`config.mk`:
```
export PLATFORM = ihp-sg13g2
export DESIGN_NAME = s2h_stream_gate
export DESIGN_NICKNAME = d
export VERILOG_FILES = /design/src/rtl/s2h_gate_pkg.sv /design/src/rtl/s2h_tag_fifo.sv /design/src/rtl/s2h_stream_gate.sv
export SDC_FILE = /design/constraint.sdc
export NUM_CORES = 1
export LEC_CHECK = 0
export BUFFER_PORTS_ARGS = -buffer_cell sg13g2_buf_4
export CELL_PAD_IN_SITES_DETAIL_PLACEMENT = 1
export CELL_PAD_IN_SITES_GLOBAL_PLACEMENT = 1
export CORE_ASPECT_RATIO = 2
export CORE_UTILIZATION = 21
export CTS_CLUSTER_DIAMETER = 150
export CTS_CLUSTER_SIZE = 5
export DETAILED_ROUTE_END_ITERATION = 10
export GPL_TIMING_DRIVEN = 1
export PLACE_DENSITY_LB_ADDON = 0.08
export SLEW_MARGIN = 40
export SYNTH_ARGS = -nofsm -noshare
export SYNTH_HDL_FRONTEND = slang
export SYNTH_SLANG_ARGS = --single-unit
```
`constraint.sdc`:
```
create_clock -name clk -period 1.1 [get_ports clk]
set_input_delay 0.11 -clock clk [delete_from_list [all_inputs] [get_ports clk]]
set_output_delay 0.11 -clock clk [all_outputs]
set_load 0.1 [all_outputs]
```
`src/rtl/s2h_gate_pkg.sv`:
```
// -----------------------------------------------------------------------------
// s2h_gate_pkg
// Shared types and helpers for the S2MM command-ordered stream gate.
//   gate_state_t : gate FSM state (IDLE = no outstanding command, OPEN = a
//                  tag sits at the FIFO head and its channel is routed).
//   ch_idx()     : channel tag width for a given channel count, at least 1.
//   DROP_CNT_W   : width of the discarded-beat counter.
// -----------------------------------------------------------------------------
package s2h_gate_pkg;

  typedef enum logic [0:0] {
    IDLE = 1'b0,
    OPEN = 1'b1
  } gate_state_t;

  localparam int DROP_CNT_W = 16;

  // Tag width: clog2 of the channel count, but never narrower than one bit.
  function automatic int ch_idx(input int num_ch);
    int w;
    w = $clog2(num_ch);
    if (w < 1) begin
      return 1;
    end else begin
      return w;
    end
  endfunction

endpackage

```
`src/rtl/s2h_tag_fifo.sv`:
```
// -----------------------------------------------------------------------------
// s2h_tag_fifo
// Synchronous FIFO of channel tags, one entry per outstanding S2MM command.
// The head entry is presented combinationally from the read pointer, so a
// pushed tag is visible at the head the cycle after the push.
// Ports:
//   clk, rst   : clock, synchronous active-high reset (clears pointers/count)
//   push       : write push_data (ignored while full)
//   push_data  : tag to store
//   pop        : retire the head entry (ignored while empty)
//   head       : tag at the read pointer
//   count      : number of stored tags, 0 .. 2^DEPTH_LOG2
//   full       : count equals 2^DEPTH_LOG2
// -----------------------------------------------------------------------------
module s2h_tag_fifo #(
  parameter int W          = 1,
  parameter int DEPTH_LOG2 = 3
) (
  input  logic                  clk,
  input  logic                  rst,
  input  logic                  push,
  input  logic [W-1:0]          push_data,
  input  logic                  pop,
  output logic [W-1:0]          head,
  output logic [DEPTH_LOG2:0]   count,
  output logic                  full
);

  localparam int DEPTH = 1 << DEPTH_LOG2;
  localparam logic [DEPTH_LOG2:0] FULL_CNT = {1'b1, {DEPTH_LOG2{1'b0}}};

  logic [W-1:0]          mem_r [DEPTH];
  logic [DEPTH_LOG2-1:0] wr_ptr_r;
  logic [DEPTH_LOG2-1:0] rd_ptr_r;
  logic [DEPTH_LOG2:0]   count_r;
  logic                  push_ok_s;
  logic                  pop_ok_s;

  assign full      = (count_r == FULL_CNT);
  assign push_ok_s = push & ~full;
  assign pop_ok_s  = pop & (count_r != {(DEPTH_LOG2+1){1'b0}});
  assign head      = mem_r[rd_ptr_r];
  assign count     = count_r;

  // Storage, pointers and occupancy; pointers wrap naturally at 2^DEPTH_LOG2.
  always_ff @(posedge clk) begin
    if (rst) begin
      wr_ptr_r <= {DEPTH_LOG2{1'b0}};
      rd_ptr_r <= {DEPTH_LOG2{1'b0}};
      count_r  <= {(DEPTH_LOG2+1){1'b0}};
      for (int i = 0; i < DEPTH; i++) begin
        mem_r[i] <= {W{1'b0}};
      end
    end else begin
      if (push_ok_s) begin
        mem_r[wr_ptr_r] <= push_data;
        wr_ptr_r        <= wr_ptr_r + DEPTH_LOG2'(1);
      end
      if (pop_ok_s) begin
        rd_ptr_r <= rd_ptr_r + DEPTH_LOG2'(1);
      end
      case ({push_ok_s, pop_ok_s})
        2'b10:   count_r <= count_r + (DEPTH_LOG2+1)'(1);
        2'b01:   count_r <= count_r - (DEPTH_LOG2+1)'(1);
        default: count_r <= count_r;
      endcase
    end
  end

endmodule

```
`src/rtl/s2h_stream_gate.sv`:
```
// -----------------------------------------------------------------------------
// s2h_stream_gate
// Command-ordered gate/mux between NUM_CH source streams and the single S2MM
// data input of an AXI datamover. Each accepted S2MM command pushes its channel
// tag into a tag FIFO; the gate then forwards exactly one packet (ending on
// tlast) from the channel at the FIFO head, pops, and moves to the next tag.
//
// Optional feature macro: S2H_STREAM_GATE_DRAIN_EN
//   defined     : while no command is outstanding every source is accepted and
//                 its beats are discarded, counted in drop_count (saturating).
//   not defined : stray beats stall while idle; drop_count is constant 0.
//
// Ports:
//   clk, rst                    clock, synchronous active-high reset
//   s_cmd_*                     command from the control master (+ channel tag)
//   m_cmd_*                     command to the datamover (payload passed through)
//   s_tdata/s_tvalid/s_tlast/s_tready  per-channel source streams
//   m_tdata/m_tvalid/m_tlast/m_tready  datamover S2MM stream
//   pending                     outstanding command count
//   pkt_done, pkt_done_ch       one-cycle pulse and channel of a finished packet
//   drop_count                  discarded-beat counter
// -----------------------------------------------------------------------------
module s2h_stream_gate
  import s2h_gate_pkg::*;
#(
  parameter int NUM_CH     = 2,
  parameter int DATA_W     = 64,
  parameter int CMD_W      = 72,
  parameter int DEPTH_LOG2 = 3,
  localparam int CH_W      = ch_idx(NUM_CH)
) (
  input  logic                     clk,
  input  logic                     rst,
  input  logic                     s_cmd_tvalid,
  output logic                     s_cmd_tready,
  input  logic [CMD_W-1:0]         s_cmd_tdata,
  input  logic [CH_W-1:0]          s_cmd_ch,
  output logic                     m_cmd_tvalid,
  input  logic                     m_cmd_tready,
  output logic [CMD_W-1:0]         m_cmd_tdata,
  input  logic [NUM_CH*DATA_W-1:0] s_tdata,
  input  logic [NUM_CH-1:0]        s_tvalid,
  input  logic [NUM_CH-1:0]        s_tlast,
  output logic [NUM_CH-1:0]        s_tready,
  output logic [DATA_W-1:0]        m_tdata,
  output logic                     m_tvalid,
  output logic                     m_tlast,
  input  logic                     m_tready,
  output logic [DEPTH_LOG2:0]      pending,
  output logic                     pkt_done,
  output logic [CH_W-1:0]          pkt_done_ch,
  output logic [DROP_CNT_W-1:0]    drop_count
);

  localparam logic [DEPTH_LOG2:0] ONE_CNT = {{DEPTH_LOG2{1'b0}}, 1'b1};

  gate_state_t         state_r;
  gate_state_t         state_nxt_s;
  logic [CH_W-1:0]     head_s;
  logic [DEPTH_LOG2:0] count_s;
  logic                full_s;
  logic                cmd_fire_s;
  logic                data_fire_s;
  logic                pkt_done_r;
  logic [CH_W-1:0]     pkt_done_ch_r;

  // Command path: the datamover only sees a command when a tag slot is free.
  assign m_cmd_tvalid = s_cmd_tvalid & ~full_s;
  assign s_cmd_tready = m_cmd_tready & ~full_s;
  assign m_cmd_tdata  = s_cmd_tdata;
  assign cmd_fire_s   = m_cmd_tvalid & m_cmd_tready;

  s2h_tag_fifo #(
    .W          (CH_W),
    .DEPTH_LOG2 (DEPTH_LOG2)
  ) u_tag_fifo (
    .clk       (clk),
    .rst       (rst),
    .push      (cmd_fire_s),
    .push_data (s_cmd_ch),
    .pop       (data_fire_s),
    .head      (head_s),
    .count     (count_s),
    .full      (full_s)
  );

  assign pending = count_s;

  // Gate state register.
  always_ff @(posedge clk) begin
    if (rst) begin
      state_r <= IDLE;
    end else begin
      state_r <= state_nxt_s;
    end
  end

  // Data mux, per-channel ready, packet-end detection and next gate state.
  // A head tag outside 0..NUM_CH-1 matches no channel, so the gate stalls.
  always_comb begin
    m_tdata     = {DATA_W{1'b0}};
    m_tvalid    = 1'b0;
    m_tlast     = 1'b0;
    s_tready    = {NUM_CH{1'b0}};
    state_nxt_s = state_r;
    case (state_r)
      OPEN: begin
        for (int i = 0; i < NUM_CH; i++) begin
          if (head_s == CH_W'(i)) begin
            m_tdata     = s_tdata[i*DATA_W +: DATA_W];
            m_tvalid    = s_tvalid[i];
            m_tlast     = s_tlast[i];
            s_tready[i] = m_tready;
          end else begin
            s_tready[i] = 1'b0;
          end
        end
      end
      IDLE: begin
`ifdef S2H_STREAM_GATE_DRAIN_EN
        s_tready = {NUM_CH{1'b1}};
`else
        s_tready = {NUM_CH{1'b0}};
`endif
      end
      default: begin
        s_tready = {NUM_CH{1'b0}};
      end
    endcase

    data_fire_s = m_tvalid & m_tready & m_tlast;

    // Open while at least one tag will remain after this cycle's push/pop.
    case (state_r)
      IDLE: begin
        if (cmd_fire_s) begin
          state_nxt_s = OPEN;
        end else begin
          state_nxt_s = IDLE;
        end
      end
      OPEN: begin
        if (data_fire_s && !cmd_fire_s && (count_s == ONE_CNT)) begin
          state_nxt_s = IDLE;
        end else begin
          state_nxt_s = OPEN;
        end
      end
      default: state_nxt_s = IDLE;
    endcase
  end

  // Packet completion pulse; the channel is held between pulses.
  always_ff @(posedge clk) begin
    if (rst) begin
      pkt_done_r    <= 1'b0;
      pkt_done_ch_r <= {CH_W{1'b0}};
    end else begin
      pkt_done_r <= data_fire_s;
      if (data_fire_s) begin
        pkt_done_ch_r <= head_s;
      end else begin
        pkt_done_ch_r <= pkt_done_ch_r;
      end
    end
  end

  assign pkt_done    = pkt_done_r;
  assign pkt_done_ch = pkt_done_ch_r;

`ifdef S2H_STREAM_GATE_DRAIN_EN
  logic [DROP_CNT_W-1:0] drop_cnt_r;
  logic [4:0]            drop_beats_s;
  logic [DROP_CNT_W:0]   drop_sum_s;

  // Number of beats discarded this cycle (all sources are accepted in IDLE).
  always_comb begin
    drop_beats_s = 5'd0;
    if (state_r == IDLE) begin
      for (int i = 0; i < NUM_CH; i++) begin
        drop_beats_s = drop_beats_s + {4'd0, s_tvalid[i]};
      end
    end else begin
      drop_beats_s = 5'd0;
    end
    drop_sum_s = {1'b0, drop_cnt_r} + {{(DROP_CNT_W-4){1'b0}}, drop_beats_s};
  end

  // Saturating discarded-beat counter.
  always_ff @(posedge clk) begin
    if (rst) begin
      drop_cnt_r <= {DROP_CNT_W{1'b0}};
    end else if (drop_sum_s[DROP_CNT_W]) begin
      drop_cnt_r <= {DROP_CNT_W{1'b1}};
    end else begin
      drop_cnt_r <= drop_sum_s[DROP_CNT_W-1:0];
    end
  end

  assign drop_count = drop_cnt_r;
`else
  assign drop_count = {DROP_CNT_W{1'b0}};
`endif

endmodule

```
==> metrics.txt, run 1 <==
num ports=374; num rows=56; Hold Slack=between 0.1 and 0.15 ns; failing checks=setup timing; share of power burned in registers=35.9%; Tap Count=0; max-fanout violation count=0; CTS tree=built; antenna violations before repair=0; fmax=0.689 GHz; H-tree levels=2; Seq/Total Area, Yosys=23.9%; fill count=1588; Final Max Tran Viols=0; Total GRT Usage=under 10%; GRT overflow=0; Seq cells post-synth=24; Fin. Hold Viols=0; Post-Syn Area=4910 um^2; HP Class=in2reg; first-pass GRT wire length=approximately 26000 um; Total Nets Final=about 800; status=finished with violations; Synth Instances=368; DRT antenna net count=0; # setup viols final=81; Core ar.=22800 um^2; internal power=2.32 mW; vias per inst=4.92; Final Total Pwr=3.39 mW; Worst Path Required=between 0.9 and 1 ns; Via Count=2900; Clock Skew=0.00350 ns; Reg2Reg Setup Slack=-0.30 ns; First-pass DRT Iterations=4; Clock Pin Slew Worst Setup and Hold Paths=about 0.030 ns; Clk network pwr share=17.7%; worst vdd ir=6890 uV; switching fraction of total power=31.5%; Slew HR=a little over 90%; Final Critical Period=between 1 and 1.5 ns; average size of a mapped cell=between 10 and 15 um^2; port buffer count=between 200 and 250; routed len/inst=32.3 um; crit path kind=reg2out; Psw=1.07 mW; CP Max Fanout=7; RSZ-0062 raised after global routing=yes; Synth Warn #=1; Finished Core Util=40.5%; reported leakage power=911 nW; root buf cell=buf_8; Starting Density=around 22%; Unique masters post-synth=26; Comb pwr share=46.5%; worst-skew pair later-pin latency=0.15 ns; Die Y=251 um; largest net degree at the start of global routing=9; CTS Buffer Depth=2; max_cap viols=0; Area Growth Syn to Fin=87.8%; setup ws final=-0.351 ns; power per cell area=367 nW/um^2; Setup crit end kind=primary output; clock sink count=24; Remaining DRCs=0; Die Area=36000 um^2; number of buffers created by CTS=5; Least-Margin Pin Slew=0.197 ns; Worst Path Arrival=~1.3 ns; Setup Total Neg Slack=-24.23 ns; dpl hpwl=17400 um; number of DRC markers in iteration 0=72; Period Utilization, post-route=132%; die width=around 140 um; fraction of layout cells with a size suffix above 1=54.6%; n_diodes=0; Setup crit start kind=register; final RePlAce weighted congestion=roughly 0.53; vias in the first global route=3160; Post-Route WL=between 15000 and 20000 um
==> per-stage QoR <==
step / instances / worst slack (ns) / cell area (um^2)
2_1_floorplan: 406 / -0.164 / 5450
3_3_place_gp: 577 / -0.290 / 8200
3_5_place_dp: 577 / -0.297 / 8200
4_1_cts: 587 / -0.374 / 9090
5_1_grt: 590 / -0.431 / 9230
6_report: 590 / -0.351 / 9230
==> cells in the mapped netlist, drive strengths merged <==
| master | number | area share [%] |
|---|---|---|
| a221oi | 1 | 0.30 |
| nor2b | 12 | 2.2 |
| nand4 | 4 | 0.89 |
| buf | 107 | 16 |
| nand3 | 9 | 1.7 |
| nor4 | 1 | 0.22 |
| nand2 | 11 | 1.6 |
| tielo | 1 | 0.15 |
| tiehi | 1 | 0.15 |
| mux2 | 81 | 30 |
| nand2b | 1 | 0.18 |
| dfrbpq | 24 | 24 |
| a22oi | 1 | 0.22 |
| a21o | 3 | 0.78 |
| o21ai | 4 | 0.74 |
| nor2 | 17 | 2.5 |
| a21oi | 5 | 0.92 |
| nor3 | 2 | 0.37 |
| and2 | 69 | 13 |
| mux4 | 2 | 1.6 |
| and3 | 2 | 0.52 |
| xnor2 | 5 | 1.5 |
| inv | 5 | 0.55 |
==> cells in the final DEF (no fill, tap or decap), types with 5 or more instances in the layout <==
master,instances
and2_2,66
buf_1,50
buf_16,5
buf_2,5
buf_4,155
buf_8,76
dfrbpq_1,19
dfrbpq_2,5
inv_1,5
mux2_1,79
nand2_1,11
nand3_1,9
nor2_1,14
nor2b_1,11
tiehi,24
tielo,16
xnor2_1,5
==> routing by layer <==
metal	global-route usage, %	share of wire, %	routed length (um)	vias up
Metal5	0	0.016	3	-
Metal4	0.363	1.1	210	6
Metal3	10.2	45	8650	46
Metal2	17.4	53	10200	1291
Metal1	-	-	-	1557
==> cell type report <==
cell class / count / area [um^2] / share of cell area (%)
flip-flops and latches: 24 / 1180 / 12.8
multi-input cells: 230 / 3050 / 33.0
clock buffers: 8 / 140 / 1.51
tie cells: 40 / 290 / 3.15
repair buffers: 283 / 4540 / 49.2
inverters: 5 / 27.2 / 0.295
==> what timing repair did <==
action                     in CTS  in global routing
hold buffers                    0                  0
resized for setup              84                 11
pin swaps                       2                  0
setup endpoints to repair      81                 82
setup buffers                   2                  3
==> critical path, cell delays in order (launching register included) <==
cell      delay (ns)
dfrbpq_2        0.21
mux4_1          0.22
mux2_1          0.15
buf_8           0.10
buf_1           0.08
buf_8           0.08
mux2_1          0.12
and2_2          0.13
buf_16          0.10
==> path summary, 6_finish.rpt <==
check,startpoint,end,cells after the start
worst max-delay path,register,m_tdata[9],8
worst min-delay path,rst,pkt_done_ch,2
worst max register to register,register,u_tag_fifo.count[2],8
worst min register to register,pkt_done_ch,pkt_done_ch,2
==> power by group through the flow <==
stage,Sequential (mW),Clock (mW),Combinational (mW)
after floorplan,1.24,0,1.40
after global placement,1.23,0,1.39
after detailed placement,1.23,0,1.41
after CTS,1.21,0.621,1.56
after global routing,1.22,0.649,1.65
final,1.21,0.598,1.57
==> cell families after synthesis <==
kind of cell | count (synthesis) | share of synthesized area [%]
simple gates | 128 | 22.9
buf+inv | 112 | 16.9
mux | 83 | 31.5
flops | 24 | 23.9
compound gates | 14 | 2.95
xor+xnor | 5 | 1.48
other cells | 2 | 0.296
(Power assumes the default switching activity.)
==> run 2: changes to the inputs <==
- CELL_PAD_IN_SITES_DETAIL_PLACEMENT: 1 -> unset
- CELL_PAD_IN_SITES_GLOBAL_PLACEMENT: 1 -> unset
- CORE_UTILIZATION: 21 -> 33
- GPL_ROUTABILITY_DRIVEN: unset -> 0
- SETUP_SLACK_MARGIN: unset -> 0.4
==> run 2 against run 1 <==
  * Core utilization up 26 points
  * Worst hold slack better by 0.032 ns
  * Setup slack better by 0.012 ns
  * Routed wire length down 5.4%
  * The flow still finishes with violations (setup timing)
  * Via count up 5.6%
  * Power up 1.8%
  * Combinational power up 5%
  * Sequential power about the same
==> metrics.txt, run 2 (synthesis gave the netlist of run 1 again) <==
status=finished with violations; failing checks=setup timing; Metal2 Wirelength=9500 um (-6.7%); Metal4 wire length=344 um (+64%); num rows=45 (-20%); commonest non-fill, non-tap cell in the layout=buf_4; routed len/inst=30.3 um (-6.2%); most frequent cells in the layout=buf_4, buf_8, mux2_1; DRT antenna net count=0 (unchanged); root buf cell=buf_8; fraction of layout cells with a size suffix above 1=57.0% (+2.4 points); n_diodes=0 (unchanged); Die Y=208 um (-17%); setup ws final=-0.338 ns (+0.0122 ns); First-pass DRT Iterations=4 (unchanged); vias per inst=5.15 (+4.7%); R2R cell count=8 (unchanged); Remaining DRCs=0 (unchanged); Fin. Hold Viols=0 (unchanged); internal power=2.38 mW (+2.8%); Final Critical Period=1.44 ns (-0.0122 ns); Post-CTS Hold Buffers=0 (unchanged); Total Nets Final=804 (+0.63%); CP Max Fanout=8 (+1); Final Total Pwr=3.45 mW (+1.8%); Setup crit start kind=register; Period Utilization, post-route=131% (-1.1 points); fill count=716 (-55%); max-fanout violation count=0 (unchanged); Final Max Tran Viols=0 (unchanged); Post-Route WL=18000 um (-5.4%); hold path depth=3 (+1); die width=121 um (-15%); largest net degree at the start of global routing=9 (unchanged); GRT overflow=0 (unchanged); routed wl Metal3=8170 um (-5.6%); number of buffers created by CTS=5 (unchanged); number of DRC markers in iteration 0=107 (+49%); switching fraction of total power=30.9% (-0.65 points); CTS tree=built; Comb pwr share=48.0% (+1.5 points); Clk network pwr share=16.7% (-1.0 points); DR top layer=Metal5; Setup Total Neg Slack=-24.22 ns (+0.0141 ns); worst-skew pair later-pin latency=0.14 ns (about the same); dpl hpwl=15100 um (-13%); reported leakage power=443 nW (-51%); Total GRT Usage=9.15% (+2.3 points); Worst Path Arrival=1.33 ns (about the same); max_cap viols=0 (unchanged); Via Count=3063 (+5.6%); num ports=374 (unchanged); crit path kind=reg2out; clock sink count=24 (unchanged); worst vdd ir=4640 uV (-33%); Clock Pin Slew Worst Setup and Hold Paths=0.03 ns (about the same); antenna violations before repair=0 (unchanged); vias in the first global route=3151 (-0.28%); post-route insts no fill=595 (+0.85%); power per cell area=356 nW/um^2 (-3.0%); Psw=1.07 mW (-0.30%); Least-Margin Pin Slew=0.206 ns (+0.00847 ns); share of power burned in registers=35.3% (-0.6 points); Die Area=25200 um^2 (-30%); RSZ-0062 raised after global routing=yes; Clock Skew=0.00316 ns (-0.000338 ns); Worst Path Required=0.99 ns (about the same); # placed instances=562 (-2.6%); Slew HR=91.8% (-0.34 points); CTS Buffer Depth=2 (unchanged); # setup viols final=81 (unchanged); H-tree levels=2 (unchanged); HP Class=in2reg; Setup crit end kind=primary output; Tap Count=0 (unchanged); Core ar.=14600 um^2 (-36%); fmax=0.695 GHz (+0.85%); port buffer count=213 (unchanged); Starting Density=33.6% (+12 points); Area Growth Syn to Fin=97.1%; first-pass GRT wire length=25000 um (-5.1%)
[run 2: layer usage]
metal,vias to the layer above,GRT usage (%)
Metal5,-,0
Metal4,6,0.419
Metal1,1563,-
Metal2,1425,22.8
Metal3,69,14.2
[run 2: area by class of cell]
class	count	area (um^2)	area share, %
clock buffer	8	140	1.44
inverter	5	27.2	0.281
multi-input combinational	230	3070	31.7
sequential	24	1180	12.2
tie	40	290	3.00
timing repair buffer	288	4970	51.3
[run 2: final timing paths]
path / startpoint / end / slack, ns
max: register / m_tdata[38] / -0.34
min: s_tlast[1] / pkt_done_ch / 0.16
max reg2reg: register / u_tag_fifo.rd_ptr_r[0] / -0.31
min reg2reg: pkt_done_ch / pkt_done_ch / 0.33
[run 2: power groups by stage]
stage | registers [mW] | logic, mW | clock network (mW)
2_1_floorplan | 1.24 | 1.40 | 0
4_1_cts | 1.22 | 1.62 | 0.595
3_3_place_gp | 1.23 | 1.37 | 0
5_1_grt | 1.22 | 1.72 | 0.631
6_report | 1.22 | 1.65 | 0.577
3_5_place_dp | 1.23 | 1.39 | 0
[run 2: stage by stage]
stage / setup slack [ns] / instance area [um^2] / utilization, % / hold slack, ns
floorplan: -0.164 / 5450 / - / 0.224
global placement: -0.236 / 8100 / 55.4 / 0.220
detailed placement: -0.271 / 8100 / 55.4 / 0.220
CTS: -0.350 / 9510 / 65.1 / 0.161
global route: -0.406 / 9680 / 66.2 / 0.165
finish: -0.338 / 9680 / 66.2 / 0.165
[run 2: timing repair]
action	4_1_cts	5_1_grt
endpoints found under the setup margin	98	97
pin swaps	8	11
resized for setup	119	15
setup buffers	17	8
[run 2: critical path: stages (launching register included)]
cell,delay (ns)
dfrbpq_2,0.21
mux4_1,0.23
mux2_2,0.18
buf_4,0.11
buf_8,0.09
mux2_1,0.14
and2_2,0.12
buf_8,0.11
